--- src/rtl/ntt_ctrl.sv ---
// NTT transform sequencer: walks 8 layers x 128 butterflies, issues coefficient reads,
// tracks in-flight butterflies in an address FIFO and writes results back in issue order.
module ntt_ctrl #(
  parameter int FIFO_DEPTH = 16
) (
  input  logic       clk,
  input  logic       rst,
  input  logic       start,
  input  logic       inverse,
  output logic       busy,
  output logic       done,
  output logic       rd_en,
  output logic [7:0] rd_addr_a,
  output logic [7:0] rd_addr_b,
  output logic [7:0] zeta_addr,
  output logic [2:0] bf_mode,
  output logic       bf_validi,
  input  logic       bf_valido,
  output logic       wr_en,
  output logic [7:0] wr_addr_a,
  output logic [7:0] wr_addr_b,
  output logic       err,
  output logic [1:0] state_dbg
);

  localparam int PTR_W = $clog2(FIFO_DEPTH);
  localparam int CNT_W = PTR_W + 1;
  localparam logic [CNT_W-1:0] CNT_STALL = CNT_W'(FIFO_DEPTH - 1);

  typedef enum logic [1:0] {IDLE = 2'd0, ISSUE = 2'd1, DRAIN = 2'd2, FIN = 2'd3} state_t;

  // Handshake: one read per rd_en cycle; bf_valido is a one-cycle strobe per finished
  // butterfly, consumed in that same cycle against the FIFO head (no backpressure).
  state_t           state, state_nx;
  logic [2:0]       layer;
  logic [6:0]       bidx;
  logic [PTR_W-1:0] wr_ptr, rd_ptr;
  logic [CNT_W-1:0] count;
  logic [15:0]      fifo_mem [FIFO_DEPTH];
  logic             stall, pop, drained;

  assign stall   = (count == CNT_STALL);
  assign drained = (count == '0);
  assign pop     = bf_valido && !drained;

  always_ff @(posedge clk) begin
    if (rst) state <= IDLE;
    else     state <= state_nx;
  end

  always_comb begin
    state_nx = state;
    case (state)
      IDLE:  if (start) state_nx = ISSUE;
      ISSUE: if (!stall && bidx == 7'd127) state_nx = DRAIN;
      DRAIN: if (drained) state_nx = (layer == 3'd7) ? FIN : ISSUE;
      FIN:   state_nx = IDLE;
      default: state_nx = IDLE;
    endcase
  end

  always_comb begin
    busy      = (state != IDLE);
    done      = (state == FIN);
    rd_en     = (state == ISSUE) && !stall;
    state_dbg = state;
  end

  // Layer/butterfly counters and the mode latched at start.
  always_ff @(posedge clk) begin
    if (rst) begin
      layer     <= '0;
      bidx      <= '0;
      bf_mode   <= '0;
      bf_validi <= 1'b0;
    end else begin
      bf_validi <= rd_en;
      if (state == IDLE && start) begin
        layer   <= '0;
        bidx    <= '0;
        bf_mode <= {2'b00, inverse};
      end else begin
        if (rd_en) bidx <= bidx + 7'd1;
        if (state == DRAIN && drained && layer != 3'd7) layer <= layer + 3'd1;
      end
    end
  end

  // Address generation: all strides are powers of two, so divide/mod become shifts/masks.
  logic [3:0] fwd_sh;
  logic [7:0] b_ext, len, grp, addr_a;
  logic [8:0] inv_zeta;

  always_comb begin
    b_ext    = {1'b0, bidx};
    fwd_sh   = 4'd7 - {1'b0, layer};
    inv_zeta = '0;
    if (bf_mode[0]) begin
      len       = 8'd1 << layer;
      grp       = b_ext >> layer;
      addr_a    = (grp << ({1'b0, layer} + 4'd1)) | (b_ext & (len - 8'd1));
      inv_zeta  = (9'd1 << (4'd8 - {1'b0, layer})) - 9'd1 - {1'b0, grp};
      zeta_addr = inv_zeta[7:0];
    end else begin
      len       = 8'd128 >> layer;
      grp       = b_ext >> fwd_sh;
      addr_a    = (grp << (fwd_sh + 4'd1)) | (b_ext & (len - 8'd1));
      zeta_addr = (8'd1 << layer) + grp;
    end
    rd_addr_a = addr_a;
    rd_addr_b = addr_a + len;
  end

  always_ff @(posedge clk) begin
    if (rd_en) fifo_mem[wr_ptr] <= {rd_addr_a, rd_addr_b};
  end

  always_ff @(posedge clk) begin
    if (rst) begin
      wr_ptr <= '0;
      rd_ptr <= '0;
      count  <= '0;
      err    <= 1'b0;
    end else begin
      if (rd_en) wr_ptr <= wr_ptr + 1'b1;
      if (pop)   rd_ptr <= rd_ptr + 1'b1;
      case ({rd_en, pop})
        2'b10:   count <= count + 1'b1;
        2'b01:   count <= count - 1'b1;
        default: count <= count;
      endcase
      // A result with nothing outstanding is a protocol violation; sticky until reset.
      if (bf_valido && drained) err <= 1'b1;
    end
  end

  assign wr_en = pop;
  assign {wr_addr_a, wr_addr_b} = fifo_mem[rd_ptr];

endmodule

--- config.mk ---
export PLATFORM = ihp-sg13g2
export DESIGN_NAME = ntt_ctrl
export DESIGN_NICKNAME = d
export VERILOG_FILES = /design/src/rtl/ntt_ctrl.sv
export SDC_FILE = /design/constraint.sdc
export NUM_CORES = 1
export LEC_CHECK = 0
export BUFFER_PORTS_ARGS = -buffer_cell sg13g2_buf_2
export CAP_MARGIN = 0
export CORE_MARGIN = 17
export CORE_UTILIZATION = 61
export CTS_CLUSTER_DIAMETER = 50
export DETAILED_ROUTE_END_ITERATION = 16
export GPL_ROUTABILITY_DRIVEN = 0
export PLACE_DENSITY_LB_ADDON = 0.1
export SYNTH_ARGS = -nofsm -noshare
export SYNTH_HDL_FRONTEND = slang
export SYNTH_SLANG_ARGS = --single-unit
--- constraint.sdc ---
create_clock -name clk -period 2 [get_ports clk]
set_clock_uncertainty 0.2 [all_clocks]
set_input_delay 0.3 -clock clk [delete_from_list [all_inputs] [get_ports clk]]
set_output_delay 0.3 -clock clk [all_outputs]
set_load 0.02 [all_outputs]
==> Word-level counts from Yosys, hierarchy flattened <==
Memory sizes are Yosys's and may differ from the RTL's. A register that Yosys moved wholly into a read port is not among the register bits.
Cells that the tools add are included.
{ "word_totals": {"reg_bits": 28, "latch_bits": 0, "mem_bits_rw": 256, "mem_bits_ro": 0, "memories": 1} }
{ "op_classes": {"n_addsub": 16, "mul": 0, "n_div": 0, "magnitude_cmp": 0, "n_eq_ne": 12, "shift": 7, "mux": 13, "bitwise_logic": 4, "n_reduce_logical": 15} }
{ "memory_table": {"columns": ["name", "words", "width", "rd", "rd_clocked_by_memory_dff", "write_ports", "line", "text"], "rows": [
  ["fifo_mem", 16, 16, 1, 1, 1, "39", "logic [15:0] fifo_mem [FIFO_DEPTH];"]
]} }
{ "ops": {"columns": ["op", "count"], "rows": [
  ["$mux W8", 3],
  ["$sub A8 B1 Y8 const B", 3],
  ["$add A8 B8 Y8", 2],
  ["$and A7 B8 Y8", 2],
  ["$or A8 B8 Y8", 2],
  ["$shl A8 B4 Y8", 2],
  ["$add A4 B1 Y4 const B", 3],
  ["$pmux W5 S2", 1],
  ["$mux W2", 4],
  ["$mux W4", 2],
  ["$pmux W2 S4", 1],
  ["$shl A1 B3 Y8 const A", 1],
  ["$shl A1 B4 Y8 const A", 1],
  ["$shr A7 B3 Y8", 1],
  ["$shr A7 B4 Y8", 1],
  ["$shr A8 B3 Y8 const A", 1],
  ["$sub A8 B8 Y8", 1],
  ["$add A7 B1 Y7 const B", 1],
  ["$eq A7 B7 Y1 const B", 1],
  ["$logic_and A1 B1 Y1", 7],
  ["$eq A2 B2 Y1 const B", 3],
  ["$ne A2 B2 Y1 const B", 3],
  ["$add A5 B1 Y5 const B", 1],
  ["$eq A5 B4 Y1 const B", 1],
  ["other kinds (15)", 19]
]} }

==> Logic depth before layout (Yosys ltp) <==
Gate-level depths: netlist of the first run.
{ "depth": {"ltp_word": 6, "mapped_depth": 10, "ltp_nobuf": 6} }

==> Worst setup path before layout of the first run <==
No wires, ideal clock.
{ "synth_path": {"path_kind": "register to output", "from": "reg bf_mode[0]", "to": "out rd_addr_b[1]", "arrival_time_ps": 1198, "required_time_ps": 1500, "path_slack_ps": 302, "path_stages_with_launch": 10, "n_path_buf": 5, "cell_sequence": "dfrbpq_1 > buf_2 > buf_4 > o21ai_1 > a221oi_1 > buf_2 > and2_1 > buf_4 > buf_4 > inv_1"} }
{ "synth_between": {"elab_chain_len": 2, "elab_cells_between_ends": 3} }
{ "synth_lines": {"columns": ["element", "line", "text"], "rows": [
  ["start, declared", "16", "output logic [2:0] bf_mode,"],
  ["start signal, assigned", "81", "bf_mode <= {2'b00, inverse};"],
  ["$mux W8", "98", "if (bf_mode[0]) begin"],
  ["$add A8 B8 Y8 *", "111", "rd_addr_b = addr_a + len;"],
  ["end, declared", "14", "output logic [7:0] rd_addr_b,"]
]} }
Mark *: on every way between the ends. The rest lies on a longest branch, timed or not.

==> Worst setup path after layout of the first run <==
{ "layout_path": {"from": "reg layer[0]", "to": "out rd_addr_b[5]"} }
{ "layout_between": {"elab_chain_len": 6, "elab_cells_between_ends": 18} }
{ "layout_lines": {"columns": ["element", "line", "text"], "rows": [
  ["start, declared", "35", "logic [2:0] layer;"],
  ["start signal, assigned", "84", "if (state == DRAIN && drained && layer != 3'd7) layer <= layer + 3'd1;"],
  ["$sub A3 B3 Y4, or another cell as far along", "96", "fwd_sh = 4'd7 - {1'b0, layer};"],
  ["$add A4 B1 Y4, or another cell as far along", "107", "addr_a = (grp << (fwd_sh + 4'd1)) | (b_ext & (len - 8'd1));"],
  ["$shl A8 B4 Y8, or another cell as far along", "107", null],
  ["$or A8 B8 Y8 (on tied branches)", "107, 101", null],
  ["$mux W8", "98", null],
  ["$add A8 B8 Y8 *", "111", null]
]} }
Marks and branches as above.

==> impl_metrics.env, run 1 <==
export IMPL_outcome="finished, final reports clean"
export IMPL_cts_root_buffer="buf_8"
export IMPL_seq_area_frac_synth_pct=54.6
export IMPL_std_cell_rows=53
export IMPL_rsz0062_at_grt="true"
export IMPL_worstPathRequired_ps=1500
export IMPL_initial_core_util_pct=62.7
export IMPL_nWellTaps=0
export IMPL_antenna_cells=0
export IMPL_chipHeight_um=240
export IMPL_wire_per_inst_um=28.9
export IMPL_max_freq_ghz=0.511
export IMPL_drive_gt1_share_pct=12.8
export IMPL_critPathTopFamily="buffers and inverters"
export IMPL_setup_viol=0
export IMPL_die_area_um2=57500
export IMPL_synth_area_top_cells="dfrbpq_1, mux4_1, mux2_1"
export IMPL_fin_crit_sh_pct=97.8
export IMPL_syn_to_final_growth_pct=23.3
export IMPL_cp_max_fo=8
export IMPL_remaining_drc_errors=0
export IMPL_start_kind="register"
export IMPL_synth_cell_types=37
export IMPL_timing_worst_setup_path_type="register to primary output"
export IMPL_finalCoreUtilization_pct=77.3
export IMPL_maxSlewViolCount=0
export IMPL_synth_ff_latch_count=288
export IMPL_synth_cells=1218
export IMPL_min_period_ps=1960
export IMPL_yosysWarnings=1
export IMPL_ir_drop_uv=14000
export IMPL_grt_max_degree=9
export IMPL_cts_buffer_depth=3
export IMPL_slew_headroom_pct=84.9
export IMPL_cts_buffers=50
export IMPL_max_cap_violations=0
export IMPL_grt_pass1_wl_mm=75.0
export IMPL_crit_buf_inv=3
export IMPL_clock_sinks=288
export IMPL_finalSetupTns_ps=0
export IMPL_tightest_slew_ps=379
export IMPL_drt_wl_total_mm=49.3
export IMPL_netlist_area_um2=25800
export IMPL_grt_use_total_pct=11.2
export IMPL_cts_tree="done"
export IMPL_end_kind="primary output"
export IMPL_firstDrtPassIters=5
export IMPL_drv_fanout=0
export IMPL_place_inst=1599
export IMPL_die_w_um=240
export IMPL_critical_path_slowest_cell="dfrbpq_2"
export IMPL_io_pins=56
export IMPL_hold_slack_ps=40.1
export IMPL_hpwlAfterDp_mm=35.8
export IMPL_cpMostUsedCell="buf_2"
export IMPL_power_leakage_uw=0.825
export IMPL_hold_class="input port to register"
export IMPL_core_area_um2=41200
export IMPL_avgSynthCellArea_um2=21.2
export IMPL_slowest_delay_ps=220
export IMPL_synth_common_cells="dfrbpq_1, nand2_1, o21ai_1"
export IMPL_synth_top_area_share_pct=54.6
export IMPL_grt_pass1_vias=10500
export IMPL_first_iter_violations=719
export IMPL_min_from="inverse"
export IMPL_hold_viol=0
export IMPL_yosysMostFrequentCell="dfrbpq_1"
export IMPL_clk_pin_slew_ps=30
export IMPL_path_cells="buf_2 > mux2_1 > a22oi_1 > and4_1 > o21ai_1 > buf_2 > buf_2"
export IMPL_synth_top_cell_by_area="dfrbpq_1"
export IMPL_power_density_nw_per_um2=518
export IMPL_antenna_found_initial=0
export IMPL_numPortBuffers=53
export IMPL_total_power_uw=16500
export IMPL_h_tree_depth=3
export IMPL_overflow=0
export IMPL_fin_cells=1705
export IMPL_nets=1687
export IMPL_yosys_most_used_dff="dfrbpq_1"
export IMPL_r2r_start="state_dbg[0]"
export IMPL_vias=10300
export IMPL_clk_latency_ps=320
export IMPL_routed_via_density=6.02
export IMPL_ant_nets=0
export IMPL_crit_start="layer[0]"
export IMPL_cp_arrival_ps=1460
## worst paths after layout
path	cells after the start	slack [ps]	endpoint
worst max-delay path	7	40	rd_addr_b[5]
worst min-delay path	3	40	bf_mode[0]
worst max register to register	6	130	fifo_mem[11][2]
worst min register to register	2	80	fifo_mem[15][9]
## sequential cells by signal, indices dropped and copies added, names as in the netlist, 2 cells and up, named ones only
signal	count
layer	3
wr_ptr	4
bidx	7
fifo_mem	256
count	5
rd_ptr	4
state_dbg	2
## metal layers
metal,global-route usage (%),wire (µm),vias to the layer above
Metal5,0,0,-
Metal4,0.106,1580,0
Metal3,18.2,22200,239
Metal2,27.3,25500,4772
Metal1,-,-,5256
## cells by family (layout without fill, tap and decap cells)
kind of cell	count (synthesis)	after routing	synth area share [%]
AO/OA/AOI/OAI	226	226	8.25
XOR/XNOR	18	18	1.01
buffers and inverters	163	362	5.62
flip-flops	288	288	54.6
multiplexers	193	193	20.0
other	2	290	0.0562
AND/OR/NAND/NOR	328	328	10.4
## metrics by stage
step	area [µm²]	setup slack, ps
floorplan	27900	302
global placement	28600	74.2
detailed placement	28600	46.7
CTS	31400	-17.6
global route	31800	-68.8
finish	31800	44.7
## cell type report
type                    count  area [µm²]
flip-flops and latches    288       14100
multi-input cells         765       10300
fillers                  1545        9330
repair buffers            266        2590
clock buffers              60        2480
tie cells                 290        2100
inverters                  21         129
clock inverters            15         105
## repair_timing
| item | in CTS | in global routing |
|---|---|---|
| gates resized for setup | 39 | 48 |
| cloned | 0 | 0 |
| hold buffers | 2 | 0 |
| endpoints found under the setup margin | 34 | 36 |
| endpoints found under the hold margin | 2 | 0 |
| pin swaps | 5 | 8 |
| setup buffers | 6 | 24 |
## worst min-delay path, stage by stage
cell and delay (ps):
buf_2 60, mux2_1 100, nor2b_1 70
## where the power goes
| part | internal, µW | switching (µW) |
|---|---|---|
| Combinational | 1240 | 999 |
| Sequential | 8240 | 167 |
| Clock | 3970 | 1860 |
## placed cells by master (no fill, tap or decap), drive strengths merged, types with 3 or more instances in the layout
master and n:
buf 324, tiehi 288, dfrbpq 288, nand2 164, o21ai 163, mux2 110
mux4 83, nor2 59, a21oi 38, inv 36, nand2b 19, nor2b 16
nand3 15, a22oi 14, and2 11, xnor2 10, a221oi 8, xor2 8
nor3 8, and3 7, nand4 7, or2 6, and4 5, nor4 5
a21o 3, or3 3
(Power assumes the default switching activity.)
==> run 2: changes to the inputs <==
ABC_AREA = 1   (was default)
CORE_UTILIZATION = 62   (was 61)
==> impl_metrics.env, run 2 <==
export IMPL_outcome="finished with violations"
export IMPL_violations="negative setup slack"
export IMPL_tightest_slew_ps=464
export IMPL_r2r_cells=18
export IMPL_rrSetupSlack_ps=0
export IMPL_initial_core_util_pct=63.6
export IMPL_fillers=1684
export IMPL_timing_worst_setup_path_type="register to primary output"
export IMPL_p_int_uw=14800
export IMPL_ant_nets=0
export IMPL_std_cell_rows=55
export IMPL_finalInstanceArea_um2=36000
export IMPL_hold_viol=0
export IMPL_synth_ff_latch_count=288
export IMPL_avgSynthCellArea_um2=14.8
export IMPL_seq_area_frac_synth_pct=50.4
export IMPL_wire_per_inst_um=26.1
export IMPL_synth_top_area_share_pct=50.4
export IMPL_clk_pin_slew_ps=30
export IMPL_io_pins=56
export IMPL_worstPathRequired_ps=1500
export IMPL_clkPwrFrac_pct=30.4
export IMPL_nets=2465
export IMPL_grt_pass1_wl_mm=97.4
export IMPL_fin_crit_sh_pct=109
export IMPL_first_iter_violations=1138
export IMPL_setup_ws_ps=-182
export IMPL_nWellTaps=0
export IMPL_mostFrequentLayoutCells="tiehi, dfrbpq_1, nand2_1"
export IMPL_cts_buffers=51
export IMPL_cts_root_buffer="buf_8"
export IMPL_grt_max_degree=9
export IMPL_die_w_um=246
export IMPL_rsz0062_at_grt="true"
export IMPL_cts_tree="done"
export IMPL_regMostFlops="fifo_mem"
export IMPL_power_leakage_uw=0.794
export IMPL_p_sw_uw=4980
export IMPL_core_area_um2=44000
export IMPL_remaining_drc_errors=0
export IMPL_synth_cells=1895
export IMPL_slew_headroom_pct=81.5
export IMPL_hold_depth=2
export IMPL_ir_drop_uv=23400
export IMPL_final_common_cell="tiehi"
export IMPL_cp_max_fo=5
export IMPL_hpwlAfterDp_mm=46.5
export IMPL_yosysMostFrequentCell="nand2_1"
export IMPL_hold_class="register to register"
export IMPL_cts_buffer_depth=3
export IMPL_min_from="err"
export IMPL_p_comb_share_pct=24.0
export IMPL_synth_area_top_cells="dfrbpq_1, nand2_1, a21oi_1"
export IMPL_clock_sinks=288
export IMPL_place_inst=2342
export IMPL_antenna_found_initial=0
export IMPL_reg_largest_list="fifo_mem x256, bidx x7, count x5"
export IMPL_grt_pass1_vias=14200
export IMPL_grt_use_total_pct=13.5
export IMPL_vias=14700
export IMPL_numPortBuffers=53
export IMPL_start_kind="register"
export IMPL_drv_fanout=0
export IMPL_synth_top_cell_by_area="dfrbpq_1"
export IMPL_hold_path_end="err"
export IMPL_firstDrtPassIters=5
export IMPL_end_kind="primary output"
export IMPL_syn_to_final_growth_pct=28.8
export IMPL_largest_register_ffs=256
export IMPL_h_tree_depth=3
export IMPL_fin_cells=2485
export IMPL_clk_latency_ps=320
export IMPL_chipHeight_um=246
export IMPL_die_area_um2=60700
export IMPL_drt_wl_total_mm=64.9
export IMPL_antenna_cells=0
export IMPL_overflow=0
export IMPL_synth_common_cells="nand2_1, dfrbpq_1, a21oi_1"
export IMPL_r2r_start="layer[0]"
export IMPL_max_cap_violations=0
export IMPL_switching_share_pct=25.1
export IMPL_r2r_end="fifo_mem[10][3]"
export IMPL_post_dp_cell_area_um2=31300
export IMPL_routed_via_density=5.90
export IMPL_setup_viol=14
export IMPL_drive_gt1_share_pct=19.2
export IMPL_max_freq_ghz=0.458
export IMPL_min_period_ps=2180
export IMPL_power_density_nw_per_um2=550
export IMPL_netlist_area_um2=28000
export IMPL_yosys_most_used_dff="dfrbpq_1"
export IMPL_cp_arrival_ps=1680
export IMPL_maxSlewViolCount=0
export IMPL_pwr_share_seq_pct=45.6
export IMPL_synth_cell_types=35
export IMPL_regArea_um2=14100
export IMPL_yosysWarnings=1
export IMPL_multi_input_area_um2=11500
run 2: cell count changes in the layout (fill, tap and decap cells not counted), moves of 83 or more:
| cell | change |
|---|---|
| nand2_1 | +114 |
| inv_1 | +148 |
| nand3_1 | +130 |
| mux2_1 | -85 |
| a21oi_1 | +187 |
| nor2_1 | +119 |
| mux4_1 | -83 |
| nand2_2 | +130 |
run 2: stage by stage:
step | setup WS (ps) | power [µW] | setup TNS, ps | utilization (%) | hold WS [ps]
finish | -182 | 19800 | -1700 | 81.9 | 83.1
global placement | 54.8 | 12800 | 0 | 71.2 | 73.5
CTS | -94.8 | 19200 | -650 | 78.9 | 85.6
detailed placement | -75.9 | 12900 | -731 | 71.2 | 78.6
floorplan | 294 | 11500 | 0 | - | 56.8
global route | -324 | 20500 | -6850 | 81.9 | 104
run 2: per-layer routing:
metal   GRT usage [%]  part of all wire [%]  wire [µm]  vias to the layer above
Metal2           34.2                    51      33400                     6712
Metal1              -                     -          -                     7212
Metal5              0                 0.048         31                        -
Metal4           1.19                   7.2       4690                        9
Metal3           20.4                    41      26800                      732
run 2: logic make-up after synthesis:
family                    share of synthesized area (%)
other                                            0.0519
DFF                                                50.4
and+or+nand+nor                                    24.4
AOI/OAI and AO/OA                                  13.8
xor gates and xnor gates                          0.311
buffers and inverters                              9.36
muxes                                              1.62
run 2: how the worst max path moves through the flow:
stage	from	end	slack, ps	depth (start not counted)
finish	layer[0]	rd_addr_b[3]	-180	13
global route	layer[0]	rd_addr_b[3]	-320	13
CTS	layer[0]	rd_addr_b[7]	-90	15
detailed placement	state_dbg[0]	fifo_mem[10][7]	-80	12
global placement	state_dbg[0]	fifo_mem[10][7]	50	12
floorplan	layer[2]	rd_addr_a[6]	290	14
run 2: timing repair:
| action | CTS | global route |
|---|---|---|
| endpoints found under the hold margin | 7 | 0 |
| pin swaps | 19 | 67 |
| hold buffers | 4 | 0 |
| endpoints found under the setup margin | 46 | 152 |
| resized for setup | 79 | 177 |
| setup buffers | 34 | 32 |
run 2: worst max-delay path: stages, from the launching register on:
cell and delay, ps:
dfrbpq_2 190, buf_8 90, buf_8 80, nand2_2 40, nand2_2 70, nand2_1 50, nand3_1 200, nand2_1 80
nand3_1 130, nand2_1 70, nand2_2 50, nand2_2 50, nand2_2 130, buf_8 130
run 2: layout make-up:
cell class	instances	area share, %
clock buffer	63	7.14
clock inverter	15	0.257
tie	290	5.84
multi-input combinational	1277	31.8
inverter	188	3.11
timing repair buffer	364	12.7
sequential	288	39.2
run 2: power groups by stage:
stage / clock, µW / sequential (µW) / combinational [µW]
after detailed placement: 0 / 9080 / 3850
after global routing: 6260 / 9080 / 5160
final: 6030 / 9030 / 4760
after CTS: 6010 / 9020 / 4120
after floorplan: 0 / 9000 / 2500
after global placement: 0 / 9060 / 3740
==> run 3: changes to the inputs <==
==> constraint.sdc (replaced) <==
create_clock -name clk -period 2 [get_ports clk]
set_clock_uncertainty 0.2 [all_clocks]
set_input_delay 0.2 -clock clk [delete_from_list [all_inputs] [get_ports clk]]
set_output_delay 0.2 -clock clk [all_outputs]
set_load 0.02 [all_outputs]
==> impl_metrics.env, run 3 (synthesized netlist as in run 2, its figures left out) <==
export IMPL_ir_drop_uv=18600
export IMPL_antenna_cells=0
export IMPL_cts_buffers=52
export IMPL_max_cap_violations=0
export IMPL_power_leakage_uw=0.805
export IMPL_grt_max_degree=9
export IMPL_setup_ws_ps=-97.2
export IMPL_grt_pass1_wl_mm=95.2
export IMPL_max_freq_ghz=0.477
export IMPL_post_dp_cell_area_um2=31100
export IMPL_violations="negative setup slack"
export IMPL_cts_root_buffer="buf_8"
export IMPL_routed_via_density=5.81
export IMPL_finalInstanceArea_um2=35200
export IMPL_hold_class="register to register"
export IMPL_finalCoreUtilization_pct=79.9
export IMPL_setup_viol=20
export IMPL_power_density_nw_per_um2=551
export IMPL_largest_register_ffs=256
export IMPL_grt_pass1_vias=13900
export IMPL_cp_max_fo=7
export IMPL_cp_arrival_ps=1700
export IMPL_regMostFlops="fifo_mem"
export IMPL_drt_wl_total_mm=63.0
export IMPL_remaining_drc_errors=0
export IMPL_firstDrtPassIters=5
export IMPL_timing_worst_setup_path_type="register to primary output"
export IMPL_nets=2456
export IMPL_drv_fanout=0
export IMPL_clk_latency_ps=320
export IMPL_rsz0062_at_grt="true"
export IMPL_fin_crit_sh_pct=105
export IMPL_mostFrequentLayoutCells="tiehi, nand2_1, dfrbpq_1"
export IMPL_wire_per_inst_um=25.4
export IMPL_core_area_um2=44000
export IMPL_worstPathRequired_ps=1600
export IMPL_cts_tree="done"
export IMPL_clock_sinks=288
export IMPL_io_pins=56
export IMPL_maxSlewViolCount=0
export IMPL_initial_core_util_pct=63.6
export IMPL_reg_largest_list="fifo_mem x256, bidx x7, count x5"
export IMPL_grt_use_total_pct=13.3
export IMPL_final_common_cell="tiehi"
export IMPL_end_kind="primary output"
export IMPL_die_area_um2=60700
export IMPL_antenna_found_initial=0
export IMPL_outcome="finished with violations"
export IMPL_drive_gt1_share_pct=17.3
export IMPL_vias=14400
export IMPL_finalSetupTns_ps=-561
export IMPL_numPortBuffers=53
export IMPL_ant_nets=0
export IMPL_cts_buffer_depth=3
export IMPL_nWellTaps=0
export IMPL_start_kind="register"
export IMPL_std_cell_rows=55
export IMPL_slew_headroom_pct=87.6
export IMPL_chipHeight_um=246
export IMPL_syn_to_final_growth_pct=25.7
export IMPL_clk_pin_slew_ps=20
export IMPL_hold_viol=0
export IMPL_min_period_ps=2100
export IMPL_h_tree_depth=3
export IMPL_hpwlAfterDp_mm=45.8
export IMPL_die_w_um=246
export IMPL_overflow=0
export IMPL_tightest_slew_ps=311
export IMPL_first_iter_violations=1154
## run 3: changes by cell type in the layout (fill, tap and decap cells not counted), moves of 5 or more
| cell | previous run | this run |
|---|---|---|
| a21oi_1 | 223 | 235 |
| a21oi_2 | 16 | 4 |
| buf_16 | 59 | 51 |
| buf_1 | 154 | 175 |
| nand2_1 | 277 | 285 |
| buf_8 | 82 | 55 |
| inv_4 | 11 | 16 |
| nand2_2 | 131 | 123 |
## run 3: what timing repair did
| item | 4_1_cts | 5_1_grt |
|---|---|---|
| setup buffers | 30 | 29 |
| hold buffers | 5 | 0 |
| gates resized for setup | 74 | 118 |
| hold endpoints to repair | 9 | 0 |
| endpoints found under the setup margin | 29 | 125 |
| pin swaps | 35 | 43 |
## run 3: critical path, cell delays in order (launching register included)
cell and delay [ps]:
dfrbpq_2 200, buf_8 90, inv_8 40, nand2_2 60, inv_2 50, nand2_1 40, nand3_1 170, a21oi_1 130
nand3_1 130, nand2_1 60, nand2b_2 80, nand2_2 70, nand2_2 140, buf_8 120
## run 3: per-stage QoR
step	hold WS, ps	std cells	setup WS [ps]	total power, µW
2_1_floorplan	56.8	2183	394	11500
3_3_place_gp	76.1	2334	71.5	12700
3_5_place_dp	80.9	2334	85.3	12800
4_1_cts	88.4	2451	-59.5	19000
5_1_grt	98.7	2479	-202	20000
6_report	84.1	2479	-97.2	19400
## run 3: area by class of cell
class / instances / area (µm²)
flip-flops and latches: 288 / 14100
multi-input cells: 1277 / 11400
fillers: 1810 / 8830
repair buffers: 354 / 3780
clock buffers: 62 / 2530
tie cells: 290 / 2100
inverters: 188 / 1140
clock inverters: 20 / 142
## run 3: path summary, 6_finish.rpt
check	start	endpoint	slack (ps)	cells past startpoint
worst min-delay path	rd_ptr[3]	rd_ptr[3]	80	1
worst max-delay path	layer[0]	rd_addr_b[7]	-100	13
worst max register to register	layer[2]	fifo_mem[4][7]	-30	14
worst min register to register	rd_ptr[3]	rd_ptr[3]	80	1
## run 3: per-layer routing
layer   wire length [µm]  global-route usage [%]  share of wire [%]  vias up
Metal1                 -                       -                  -     7199
Metal2             31900                    33.5                 51     6516
Metal3             26400                    20.3                 42      685
Metal4              4700                   0.758                7.5       10
Metal5                36                       0              0.057        -
## run 3: report_power, final
part	switching, µW	internal (µW)
clock network	1930	4060
registers	275	8760
logic	2670	1690
